### src/rtl/pwm_pkg.sv
// Shared definitions for the PWM duty decoder: default code width, period derivation, FSM encoding.
package pwm_pkg;

  localparam int DUTY_W_DEF = 4;

  typedef enum logic [1:0] {
    ACQUIRE = 2'd0,
    MEASURE = 2'd1,
    LOST    = 2'd2
  } pwm_state_t;

  // One PWM period spans 2**duty_w clocks.
  function automatic int pwm_period(input int duty_w);
    return 1 << duty_w;
  endfunction

endpackage

### src/rtl/pwm_edge_sync.sv
// Input register chain plus edge detect; depth 2 (synchronizer) with PWM_DECODER_SYNC_EN, else 1.
// Pure pipeline, no backpressure; s_prev clears to 0 so an input held high through reset reads as a rise.
module pwm_edge_sync (
  input  logic clk,
  input  logic rst_n,
  input  logic i_pwm,
  output logic o_s_in,
  output logic o_rise,
  output logic o_fall
);

  logic r_sync;
  logic r_prev;

`ifdef PWM_DECODER_SYNC_EN
  logic r_meta;

  always_ff @(posedge clk or negedge rst_n) begin
    if (!rst_n) begin
      r_meta <= 1'b0;
      r_sync <= 1'b0;
    end else begin
      r_meta <= i_pwm;
      r_sync <= r_meta;
    end
  end
`else
  always_ff @(posedge clk or negedge rst_n) begin
    if (!rst_n) begin
      r_sync <= 1'b0;
    end else begin
      r_sync <= i_pwm;
    end
  end
`endif

  always_ff @(posedge clk or negedge rst_n) begin
    if (!rst_n) begin
      r_prev <= 1'b0;
    end else begin
      r_prev <= r_sync;
    end
  end

  assign o_s_in = r_sync;
  assign o_rise = r_sync & ~r_prev;
  assign o_fall = ~r_sync & r_prev;

endmodule

### src/rtl/pwm_duty_decoder.sv
// Recovers the duty code (high clocks per 2**DUTY_W-clock period, 0 = 100%) from a PWM input.
// Latency 1 clock, or 2 with PWM_DECODER_SYNC_EN; free-running, no backpressure, all outputs registered.
module pwm_duty_decoder
  import pwm_pkg::*;
#(
  parameter int DUTY_W = DUTY_W_DEF
) (
  input  logic              clk,
  input  logic              rst_n,
  input  logic              pwm_in,
  output logic [DUTY_W-1:0] duty_cycle,
  output logic              duty_valid,
  output logic              sample_stb,
  output logic              period_err,
  output logic              signal_lost
);

  localparam int               CNT_W    = DUTY_W + 1;
  localparam logic [CNT_W-1:0] L_PERIOD = CNT_W'(pwm_period(DUTY_W));
  localparam logic [CNT_W-1:0] L_ONE    = CNT_W'(1);
  localparam logic [CNT_W-1:0] L_LAST   = L_PERIOD - L_ONE;

  logic w_s_in;
  logic w_rise;
  logic w_fall;
  logic w_low_trip;

  pwm_state_t        r_state;
  logic [CNT_W-1:0]  r_period_cnt;
  logic [CNT_W-1:0]  r_high_cnt;
  logic [CNT_W-1:0]  r_low_cnt;
  logic [DUTY_W-1:0] r_duty;
  logic              r_valid;
  logic              r_stb;
  logic              r_err;
  logic              r_lost;

  pwm_state_t        w_state_nxt;
  logic [CNT_W-1:0]  w_period_nxt;
  logic [CNT_W-1:0]  w_high_nxt;
  logic [CNT_W-1:0]  w_low_nxt;
  logic [DUTY_W-1:0] w_duty_nxt;
  logic              w_valid_nxt;
  logic              w_stb_nxt;
  logic              w_err_nxt;
  logic              w_lost_nxt;

  pwm_edge_sync u_edge_sync (
    .clk    (clk),
    .rst_n  (rst_n),
    .i_pwm  (pwm_in),
    .o_s_in (w_s_in),
    .o_rise (w_rise),
    .o_fall (w_fall)
  );

  // Sixteenth consecutive low clock is being seen this cycle.
  assign w_low_trip = ~w_s_in & (r_low_cnt == L_LAST);

  always_comb begin
    w_state_nxt  = r_state;
    w_period_nxt = r_period_cnt;
    w_high_nxt   = r_high_cnt;
    w_low_nxt    = r_low_cnt;
    w_duty_nxt   = r_duty;
    w_valid_nxt  = r_valid;
    w_stb_nxt    = 1'b0;
    w_err_nxt    = 1'b0;
    w_lost_nxt   = r_lost;

    if (w_s_in) begin
      w_low_nxt = '0;
    end else if (w_fall) begin
      w_low_nxt = L_ONE;
    end else if (r_low_cnt != L_PERIOD) begin
      w_low_nxt = r_low_cnt + L_ONE;
    end

    case (r_state)
      ACQUIRE: begin
        if (w_rise) begin
          w_state_nxt  = MEASURE;
          w_period_nxt = L_ONE;
          w_high_nxt   = L_ONE;
        end
      end

      MEASURE: begin
        if (w_rise) begin
          if (r_period_cnt == L_PERIOD) begin
            w_duty_nxt  = r_high_cnt[DUTY_W-1:0];
            w_valid_nxt = 1'b1;
            w_stb_nxt   = 1'b1;
          end else begin
            w_err_nxt = 1'b1;
          end
          w_period_nxt = L_ONE;
          w_high_nxt   = L_ONE;
        end else if (w_s_in && (r_high_cnt == L_PERIOD)) begin
          // A full period high with no edge is the 100% code.
          w_duty_nxt   = '0;
          w_valid_nxt  = 1'b1;
          w_stb_nxt    = 1'b1;
          w_period_nxt = L_ONE;
          w_high_nxt   = L_ONE;
        end else begin
          if (r_period_cnt != L_PERIOD) begin
            w_period_nxt = r_period_cnt + L_ONE;
          end
          if (w_s_in && (r_high_cnt != L_PERIOD)) begin
            w_high_nxt = r_high_cnt + L_ONE;
          end
        end
      end

      LOST: begin
        if (w_rise) begin
          w_state_nxt  = MEASURE;
          w_lost_nxt   = 1'b0;
          w_period_nxt = L_ONE;
          w_high_nxt   = L_ONE;
        end
      end

      default: begin
        w_state_nxt = ACQUIRE;
      end
    endcase

    if (w_low_trip) begin
      w_state_nxt = LOST;
      w_lost_nxt  = 1'b1;
      w_valid_nxt = 1'b0;
    end
  end

  always_ff @(posedge clk or negedge rst_n) begin
    if (!rst_n) begin
      r_state      <= ACQUIRE;
      r_period_cnt <= '0;
      r_high_cnt   <= '0;
      r_low_cnt    <= '0;
      r_duty       <= '0;
      r_valid      <= 1'b0;
      r_stb        <= 1'b0;
      r_err        <= 1'b0;
      r_lost       <= 1'b0;
    end else begin
      r_state      <= w_state_nxt;
      r_period_cnt <= w_period_nxt;
      r_high_cnt   <= w_high_nxt;
      r_low_cnt    <= w_low_nxt;
      r_duty       <= w_duty_nxt;
      r_valid      <= w_valid_nxt;
      r_stb        <= w_stb_nxt;
      r_err        <= w_err_nxt;
      r_lost       <= w_lost_nxt;
    end
  end

  assign duty_cycle  = r_duty;
  assign duty_valid  = r_valid;
  assign sample_stb  = r_stb;
  assign period_err  = r_err;
  assign signal_lost = r_lost;

endmodule

### config.mk
export PLATFORM = asap7
export DESIGN_NAME = pwm_duty_decoder
export DESIGN_NICKNAME = d
export VERILOG_FILES = /design/src/rtl/pwm_pkg.sv /design/src/rtl/pwm_edge_sync.sv /design/src/rtl/pwm_duty_decoder.sv
export SDC_FILE = /design/constraint.sdc
export NUM_CORES = 1
export LEC_CHECK = 0
export ABC_CLOCK_PERIOD_IN_PS = 370
export BUFFER_PORTS_ARGS = -buffer_cell BUFx4_ASAP7_75t_R
export CAP_MARGIN = 20
export CORE_UTILIZATION = 55
export CORNER = TC
export DETAILED_ROUTE_END_ITERATION = 8
export PLACE_DENSITY = 0.79
export SYNTH_ARGS = -nofsm -noshare
export SYNTH_HDL_FRONTEND = slang
export SYNTH_SLANG_ARGS = --single-unit
export TNS_END_PERCENT = 1
### constraint.sdc
# times in ps, capacitances in fF
create_clock -name clk -period 370 [get_ports clk]
set_clock_uncertainty 10 [all_clocks]
set_input_delay 74 -clock clk [delete_from_list [all_inputs] [get_ports clk]]
set_output_delay 74 -clock clk [all_outputs]
set_load 2 [all_outputs]
### asap7_excerpts/config.mk
# From asap7/config.mk (excerpt)
# The design's config.mk overrides what is set with ?=.
export DONT_USE_CELLS          = *x1p*_ASAP7* *xp*_ASAP7*
export DONT_USE_CELLS          += SDF* ICG*
export IO_PLACER_H             ?= M4
export IO_PLACER_V             ?= M5
export MIN_ROUTING_LAYER       ?= M2
export MIN_CLK_ROUTING_LAYER   ?= M4
export MAX_ROUTING_LAYER       ?= M7
### asap7_excerpts/tech.lef
# From asap7/lef/asap7_tech_1x_201209.lef (excerpt)
LAYER M2
  TYPE ROUTING ;
  DIRECTION HORIZONTAL ;
  WIDTH 0.018 ;
  PITCH 0.045 0.036 ;
END M2
LAYER M3
  TYPE ROUTING ;
  DIRECTION VERTICAL ;
  PITCH 0.036 ;
  WIDTH 0.018 ;
END M3
LAYER M4
  TYPE ROUTING ;
  DIRECTION HORIZONTAL ;
  PITCH 0.048 ;
  WIDTH 0.024 ;
END M4
LAYER M5
  TYPE ROUTING ;
  DIRECTION VERTICAL ;
  PITCH 0.048 ;
  WIDTH 0.024 ;
END M5
LAYER M6
  TYPE ROUTING ;
  DIRECTION HORIZONTAL ;
  PITCH 0.064 ;
  WIDTH 0.032 ;
END M6
LAYER M7
  TYPE ROUTING ;
  DIRECTION VERTICAL ;
  PITCH 0.064 ;
  WIDTH 0.032 ;
  TYPE ROUTING ;
  DIRECTION VERTICAL ;
END M7
# From asap7/lef/asap7sc7p5t_28_R_1x_220121a.lef (excerpt)
SITE asap7sc7p5t
  CLASS CORE ;
  SIZE 0.054 BY 0.270 ;
END asap7sc7p5t
### asap7_excerpts/setRC.tcl
# From asap7/setRC.tcl (excerpt)
# kohm/um and fF/um, for estimates until the routed wires are extracted.
set_layer_rc -layer M2 -resistance 4.62311E-02 -capacitance 1.84542E-01
set_layer_rc -layer M3 -resistance 3.63251E-02 -capacitance 1.53955E-01
set_layer_rc -layer M4 -resistance 2.03083E-02 -capacitance 1.89434E-01
set_layer_rc -layer M5 -resistance 1.93005E-02 -capacitance 1.71593E-01
set_layer_rc -layer M6 -resistance 1.18619E-02 -capacitance 1.76146E-01
set_layer_rc -layer M7 -resistance 1.25311E-02 -capacitance 1.47030E-01
set_wire_rc -signal -resistance 3.23151E-02 -capacitance 1.73323E-01
set_wire_rc -clock -resistance 5.13971E-02 -capacitance 1.44549E-01
### asap7_excerpts/cells.lib
/* Parts of the Liberty data used for synthesis and timing (excerpt, values as in the source). It
   holds, for a selection of cell families, the type with the most instances after synthesis. Some
   cells of the worst setup path after layout are included. Delay tables are given for some arcs of
   that path. Where several tables fit an arc's edges, the slowest sets its delay; tables that set
   no delay on this path are left out. Further tables are examples, with their first few index
   points only. All files have the units and conditions of the first. Everything else is left out.
   */
/* asap7/lib/NLDM/asap7sc7p5t_AO_RVT_TT_nldm_211120.lib.gz */
library (asap7sc7p5t_AO_RVT_TT_nldm_211120) {
  delay_model : table_lookup;
  capacitive_load_unit (1,ff);
  leakage_power_unit : "1pW";
  time_unit : "1ps";
  voltage_unit : "1V";
  input_threshold_pct_fall : 50;
  input_threshold_pct_rise : 50;
  nom_temperature : 25;
  nom_voltage : 0.7;
  output_threshold_pct_fall : 50;
  output_threshold_pct_rise : 50;
  slew_lower_threshold_pct_fall : 10;
  slew_lower_threshold_pct_rise : 10;
  slew_upper_threshold_pct_fall : 90;
  slew_upper_threshold_pct_rise : 90;
  operating_conditions (PVT_0P7V_25C) {
    process : 1;
    temperature : 25;
    voltage : 0.7;
  }
  lu_table_template (delay_template_7x7_x1) {
    variable_1 : input_net_transition;
    variable_2 : total_output_net_capacitance;
  }
  cell (AO21x1_ASAP7_75t_R) {
    area : 0.08748;
    leakage_power () {
      value : 121.333;
    }
    pin (Y) {
      direction : output;
      function : "(A1 * A2) + (B)";
    }
    pin (A1) {
      direction : input;
      capacitance : 0.556025;
    }
    pin (A2) {
      direction : input;
      capacitance : 0.57002;
    }
    pin (B) {
      direction : input;
      capacitance : 0.570737;
    }
  }
  cell (AO221x1_ASAP7_75t_R) {
    area : 0.1458;
    pin (Y) {
      direction : output;
      function : "(A1 * A2) + (B1 * B2) + (C)";
      timing () {
        related_pin : "A2";
        timing_sense : positive_unate;
        timing_type : combinational;
        when : "(A1 * !B1 * !B2 * !C)";
        cell_rise (delay_template_7x7_x1) {
          index_1 ("5, 10, 20, 40, 80, 160, 320");
          index_2 ("0.72, 1.44, 2.88, 5.76, 11.52, 23.04, 46.08");
          values ( \
            "26.0873, 29.7626, 36.2013, 48.0317, 70.989, 116.519, 207.357", \
            "27.2643, 30.9588, 37.3846, 49.2155, 72.1581, 117.692, 208.536", \
            "29.5262, 33.2255, 39.6564, 51.4823, 74.4343, 119.968, 210.811", \
            "34.0803, 37.7603, 44.2008, 56.0471, 79.0061, 124.541, 215.382", \
            "41.2878, 45.0792, 51.6046, 63.5461, 86.6305, 132.14, 222.946", \
            "51.9029, 55.8934, 62.5869, 74.5565, 97.5206, 143.238, 234.17", \
            "66.6519, 70.9884, 77.9336, 90.0746, 113.171, 158.826, 249.971" \
          );
        }
      }
    }
    pin (A1) {
      direction : input;
      capacitance : 0.47191;
    }
    pin (A2) {
      direction : input;
      capacitance : 0.437606;
    }
    pin (B1) {
      direction : input;
      capacitance : 0.517836;
    }
    pin (B2) {
      direction : input;
      capacitance : 0.484954;
    }
    pin (C) {
      direction : input;
      capacitance : 0.481658;
    }
  }
}
/* asap7/lib/NLDM/asap7sc7p5t_INVBUF_RVT_TT_nldm_220122.lib.gz */
library (asap7sc7p5t_INVBUF_RVT_TT_nldm_211120) {
  cell (INVx1_ASAP7_75t_R) {
    area : 0.04374;
    leakage_power () {
      value : 51.1588;
    }
    pin (Y) {
      direction : output;
      function : "!A";
    }
    pin (A) {
      direction : input;
      capacitance : 0.619928;
    }
  }
}
/* asap7/lib/NLDM/asap7sc7p5t_SEQ_RVT_TT_nldm_220123.lib */
library (asap7sc7p5t_SEQ_RVT_TT_nldm_220123) {
  power_lut_template (passive_power_template_7x1) {
    variable_1 : input_transition_time;
  }
  cell (DFFASRHQNx1_ASAP7_75t_R) {
    area : 0.37908;
    leakage_power () {
      value : 288.555;
    }
    pin (QN) {
      direction : output;
      function : "IQN";
    }
    pin (CLK) {
      direction : input;
      capacitance : 0.462899;
      internal_power () {
        when : "(!D * !RESETN * !SETN * !QN)";
        rise_power (passive_power_template_7x1) {
          index_1 ("5, 10, 20");
          values ( \
            "0.267014, 0.264108, 0.259228" \
          );
        }
      }
    }
    pin (D) {
      direction : input;
      capacitance : 0.561679;
    }
    pin (RESETN) {
      direction : input;
      capacitance : 0.73979;
    }
    pin (SETN) {
      direction : input;
      capacitance : 1.07945;
    }
    ff (IQN,IQNN) {
      clear : "!SETN";
      clocked_on : "CLK";
      next_state : "!D";
      preset : "!RESETN";
    }
  }
}
/* asap7/lib/NLDM/asap7sc7p5t_SIMPLE_RVT_TT_nldm_211120.lib.gz */
library (asap7sc7p5t_SIMPLE_RVT_TT_nldm_211120) {
  lu_table_template (delay_template_7x7_x1) {
    variable_1 : input_net_transition;
    variable_2 : total_output_net_capacitance;
  }
  cell (NAND2x1_ASAP7_75t_R) {
    area : 0.08748;
    pin (Y) {
      direction : output;
      function : "(!A) + (!B)";
      timing () {
        related_pin : "B";
        timing_sense : negative_unate;
        timing_type : combinational;
        cell_rise (delay_template_7x7_x1) {
          index_1 ("5, 10, 20, 40, 80, 160, 320");
          index_2 ("0.72, 1.44, 2.88, 5.76, 11.52, 23.04, 46.08");
          values ( \
            "8.419, 11.4826, 17.3441, 28.825, 51.5979, 97.0323, 187.847", \
            "10.162, 13.1686, 19.0423, 30.5922, 53.3917, 98.8044, 189.635", \
            "13.3084, 16.7799, 22.6515, 34.1504, 57.0868, 102.469, 193.251", \
            "17.7759, 22.5123, 29.8862, 41.8162, 64.6018, 110.272, 200.694", \
            "24.1527, 30.6965, 40.686, 55.8825, 79.3889, 124.63, 215.237", \
            "33.4962, 42.2914, 56.0224, 77.1194, 108.249, 155.287, 246.146", \
            "47.5216, 58.9688, 78.0247, 106.629, 149.89, 212.137, 307.112" \
          );
        }
      }
    }
    pin (A) {
      direction : input;
      capacitance : 0.990183;
    }
    pin (B) {
      direction : input;
      capacitance : 0.990331;
    }
  }
}
### The excerpt's cells in the synthesized netlist

Instances and area
* DFFASRHQNx1: number 27, total area 10.235 um^2
* INVx1: number 22, total area 0.962 um^2
* AO21x1: number 10, total area 0.875 um^2
* NAND2x1: number 10, total area 0.875 um^2
* AO221x1: number 3, total area 0.437 um^2
* types not in the excerpt (27): number 70, total area 7.363 um^2
* total: number 142, total area 20.747 um^2

### Worst setup path after layout, arc by arc

Extracted parasitics: loads include the wires, and delays are computed at the effective capacitance, not at the whole load.

* kind: reg2reg
* clock arrival at the launching flip-flop: 49.6 ps

Arc by arc
* DFFASRHQNx1: timing arc CLK to QN, edges rise to rise, input wire delay 0.0 ps, slew at the input 41.4 ps, fanout 12, load capacitance 9.63 fF, arc delay 105.7 ps, output arrival 155.3 ps
* INVx4: timing arc A to Y, edges rise to fall, input wire delay 1.2 ps, slew at the input 100.1 ps, fanout 8, load capacitance 6.26 fF, arc delay 25.6 ps, output arrival 182.1 ps
* NAND2x1: timing arc B to Y, edges fall to rise, input wire delay 0.2 ps, slew at the input 31.3 ps, fanout 9, load capacitance 5.70 fF, arc delay 37.9 ps, output arrival 220.1 ps
* OA21x2: timing arc A2 to Y, edges rise to rise, input wire delay 0.7 ps, slew at the input 68.1 ps, fanout 3, load capacitance 2.38 fF, arc delay 37.8 ps, output arrival 258.6 ps
* AO21x1: timing arc B to Y, edges rise to rise, input wire delay 0.2 ps, slew at the input 17.6 ps, fanout 4, load capacitance 3.06 fF, arc delay 27.4 ps, output arrival 286.2 ps
* AO221x1: timing arc A2 to Y, edges rise to rise, input wire delay 0.2 ps, slew at the input 32.2 ps, fanout 1, load capacitance 0.68 fF, arc delay 32.1 ps, output arrival 318.5 ps

* data arrival time: 318.5 ps
* data required time: 397.5 ps
* path slack: 79.0 ps

==> qor.csv <==
metric,value,unit
Worst-Skew Late Latency,50,ps
"flops & latches, synth",27,
fmax,3440,MHz
chip height,8.14,um
synthesized instance count,142,
CP startpoint,u_edge_sync.o_s_in,
Lkg Pwr,15.7,nW
reg2reg start,u_edge_sync.o_s_in,
worst reg2reg setup slack,79,ps
largest family of logic cells by synthesized area,simple AND/OR/NAND/NOR gates,
sequential area share after synthesis,49.3,%
Most used DFF post-synth,DFFASRHQNx1,
DRT Pass-1 Iters,3,
Final TNS setup,0,ps
clk buf depth,2,
CTS sink count,27,
CTS Buf Count,3,
Tightest Pin Transition,100,ps
max-slew violations,0,
GRT Residual Overflow,0,
status,"complete, no violations",
vias post-DR,1345,
Tmin final,291,ps
"Avg Cell Area, Syn",0.146,um^2
Worst EP arrival,319,ps
Adder-Cell Fraction of Synth Area,0,%
Fin Hold WS,14.0,ps
cts hold-fix bufs,0,
final WL,316,um
clk slew on worst S/H paths,41,ps
Relative slew margins,68.7,%
synthesized cell area,20.7,um^2
Post-route DRC,0,
Fill cells,187,
root buf cell,BUFx2,
unrepaired setup endpoints after global routing,no,
H-tree Lvls,1,
fin crit share,78.6,%
DRT antenna net count,0,
share of cells above drive strength 1,18.2,%
Vias/cell,6.11,
Die ar.,66.3,um^2
startpoint types,register,
FP Rows,22,
hpwl dp,249,um
First DRT Iteration DRCs,29,
starting density of the core,57.2,%
xor/xnor share of the synthesized area,1.55,%
num ports,11,
CTS resizes,0,
maxcap violations,0,
WL per Instance,1.44,um
PwrDens,8450,nW/um^2
crit path capture type,register,
vias in the first global route,1221,
nets@finish,180,
compound-gate portion of the synthesized area,16.4,%
RR Endpoint,r_period_cnt[2],
first-pass GRT wire length,539,um
Critical Path Sink,r_period_cnt[2],
final core occ,65.5,%
IO Port Bufs,10,
"FFs w/ async S/R, synth",100,%
total global-route track usage,6.20,%
WS Path Type,register to register,
worst min-delay path category,input port to register,
top fanout value on the critical path,12,
R2R cell count,5,
Required @ worst endpoint,398,ps
Simple-Gate Fraction of Synth Area,23.6,%
post-synthesis cell type count,32,
core area,36.2,um^2
synthesis-to-finish area growth,14.5,%
Final WS setup,79.0,ps
Yosys warnings,1,
endpoints failing hold,0,
Worst VDD drop,0.00243,V
TritonCTS clock tree,done,
largest net degree at the start of global routing,28,
Place WS,81.8,ps
die width,8.14,um
Antenna Cells,0,
post-CTS setup buffers,0,
gpl congestion,0.520,
final setup vio count,0,
-- area by class of cell --
type                    instances  area (um^2)  share of cell area [%]
clock buffers                   4        0.292                    1.23
inverters                      24         1.11                    4.67
multi-input cells              84         8.63                    36.3
flip-flops and latches         27         10.2                    43.1
well taps                      44         1.28                    5.40
tie cells                      27         1.18                    4.97
repair buffers                 10         1.02                    4.30
-- registers in the layout (all words and copies together) (netlist names) --
register,flops
r_high_cnt,5
r_low_cnt,5
r_period_cnt,5
duty_cycle,4
r_state,2
duty_valid,1
period_err,1
sample_stb,1
signal_lost,1
u_edge_sync.o_s_in,1
u_edge_sync.r_prev,1
-- stage by stage --
step / instances / total power, mW / cell area, um^2
floorplan: 168 / 0.163 / 21.9
global placement: 216 / 0.166 / 23.5
detailed placement: 216 / 0.168 / 23.5
CTS: 220 / 0.201 / 23.8
global route: 220 / 0.208 / 23.8
finish: 220 / 0.201 / 23.8
-- cell usage after synthesis, types with 3 or more instances --
master       number  area, um^2
NOR2x1            7       0.612
OA21x2            3       0.306
OR2x2             5       0.437
AO21x1           10       0.875
AND3x1            8       0.700
OAI21x1           6       0.700
DFFASRHQNx1      27        10.2
AOI21x1           3       0.350
AND4x1            6       0.612
INVx1            22       0.962
NAND2x1          10       0.875
AO221x1           3       0.437
OR3x1             9       0.787
-- layer usage --
metal / global-route usage [%] / vias to the layer above / routed length [um]
M7: 0 / - / 0
M6: 0 / 0 / 0
M2: 14.6 / 745 / 123
M5: 1.56 / 0 / 5
M4: 1.24 / 7 / 24
M1: - / 522 / -
M3: 12.9 / 71 / 162
-- critical path, stage by stage (launching register included) --
cell and delay, ps:
DFFASRHQNx1 106, INVx4 26, NAND2x1 38, OA21x2 38
AO21x1 27, AO221x1 32
-- kinds of logic (layout without fill, tap and decap cells) --
group                     count (synthesis)  in the layout
buffers and inverters                    30             38
xor gates and xnor gates                  2              2
other                                     1             27
and+or+nand+nor                          52             52
AOI/OAI and AO/OA                        30             30
DFF                                      27             27
-- cells in the final DEF, fill, tap and decap left out --
cell / n
DFFASRHQNx1: 27
TIEHIx1: 27
INVx1: 22
NAND2x1: 10
AO21x1: 10
BUFx4: 10
OR3x1: 9
AND3x1: 8
NOR2x1: 7
AND4x1: 6
OAI21x1: 6
OR2x2: 5
BUFx2: 4
AOI21x1: 3
OA21x2: 3
AO221x1: 3
OR5x1: 2
AND5x1: 2
INVx4: 1
NAND2x2: 1
INVx2: 1
XOR2x2: 1
OR4x2: 1
OA211x2: 1
AND2x4: 1
AO33x2: 1
AO32x1: 1
OA31x2: 1
XNOR2x2: 1
OAI22x1: 1
-- worst min path at each step --
stage	start	endpoint	depth (start not counted)
finish	pwm_in	u_edge_sync.o_s_in	1
global placement	duty_cycle[0]	duty_cycle[0]	1
detailed placement	duty_cycle[3]	duty_cycle[3]	1
CTS	pwm_in	u_edge_sync.o_s_in	1
global route	pwm_in	u_edge_sync.o_s_in	1
floorplan	rst_n	duty_cycle[0]	0
-- power by group --
part           switching, mW  internal (mW)
Clock                 0.0239         0.0111
Combinational         0.0300         0.0296
Sequential            0.0260         0.0800
Total                 0.0798          0.121
No activity file was read; power rests on OpenSTA's default activity.
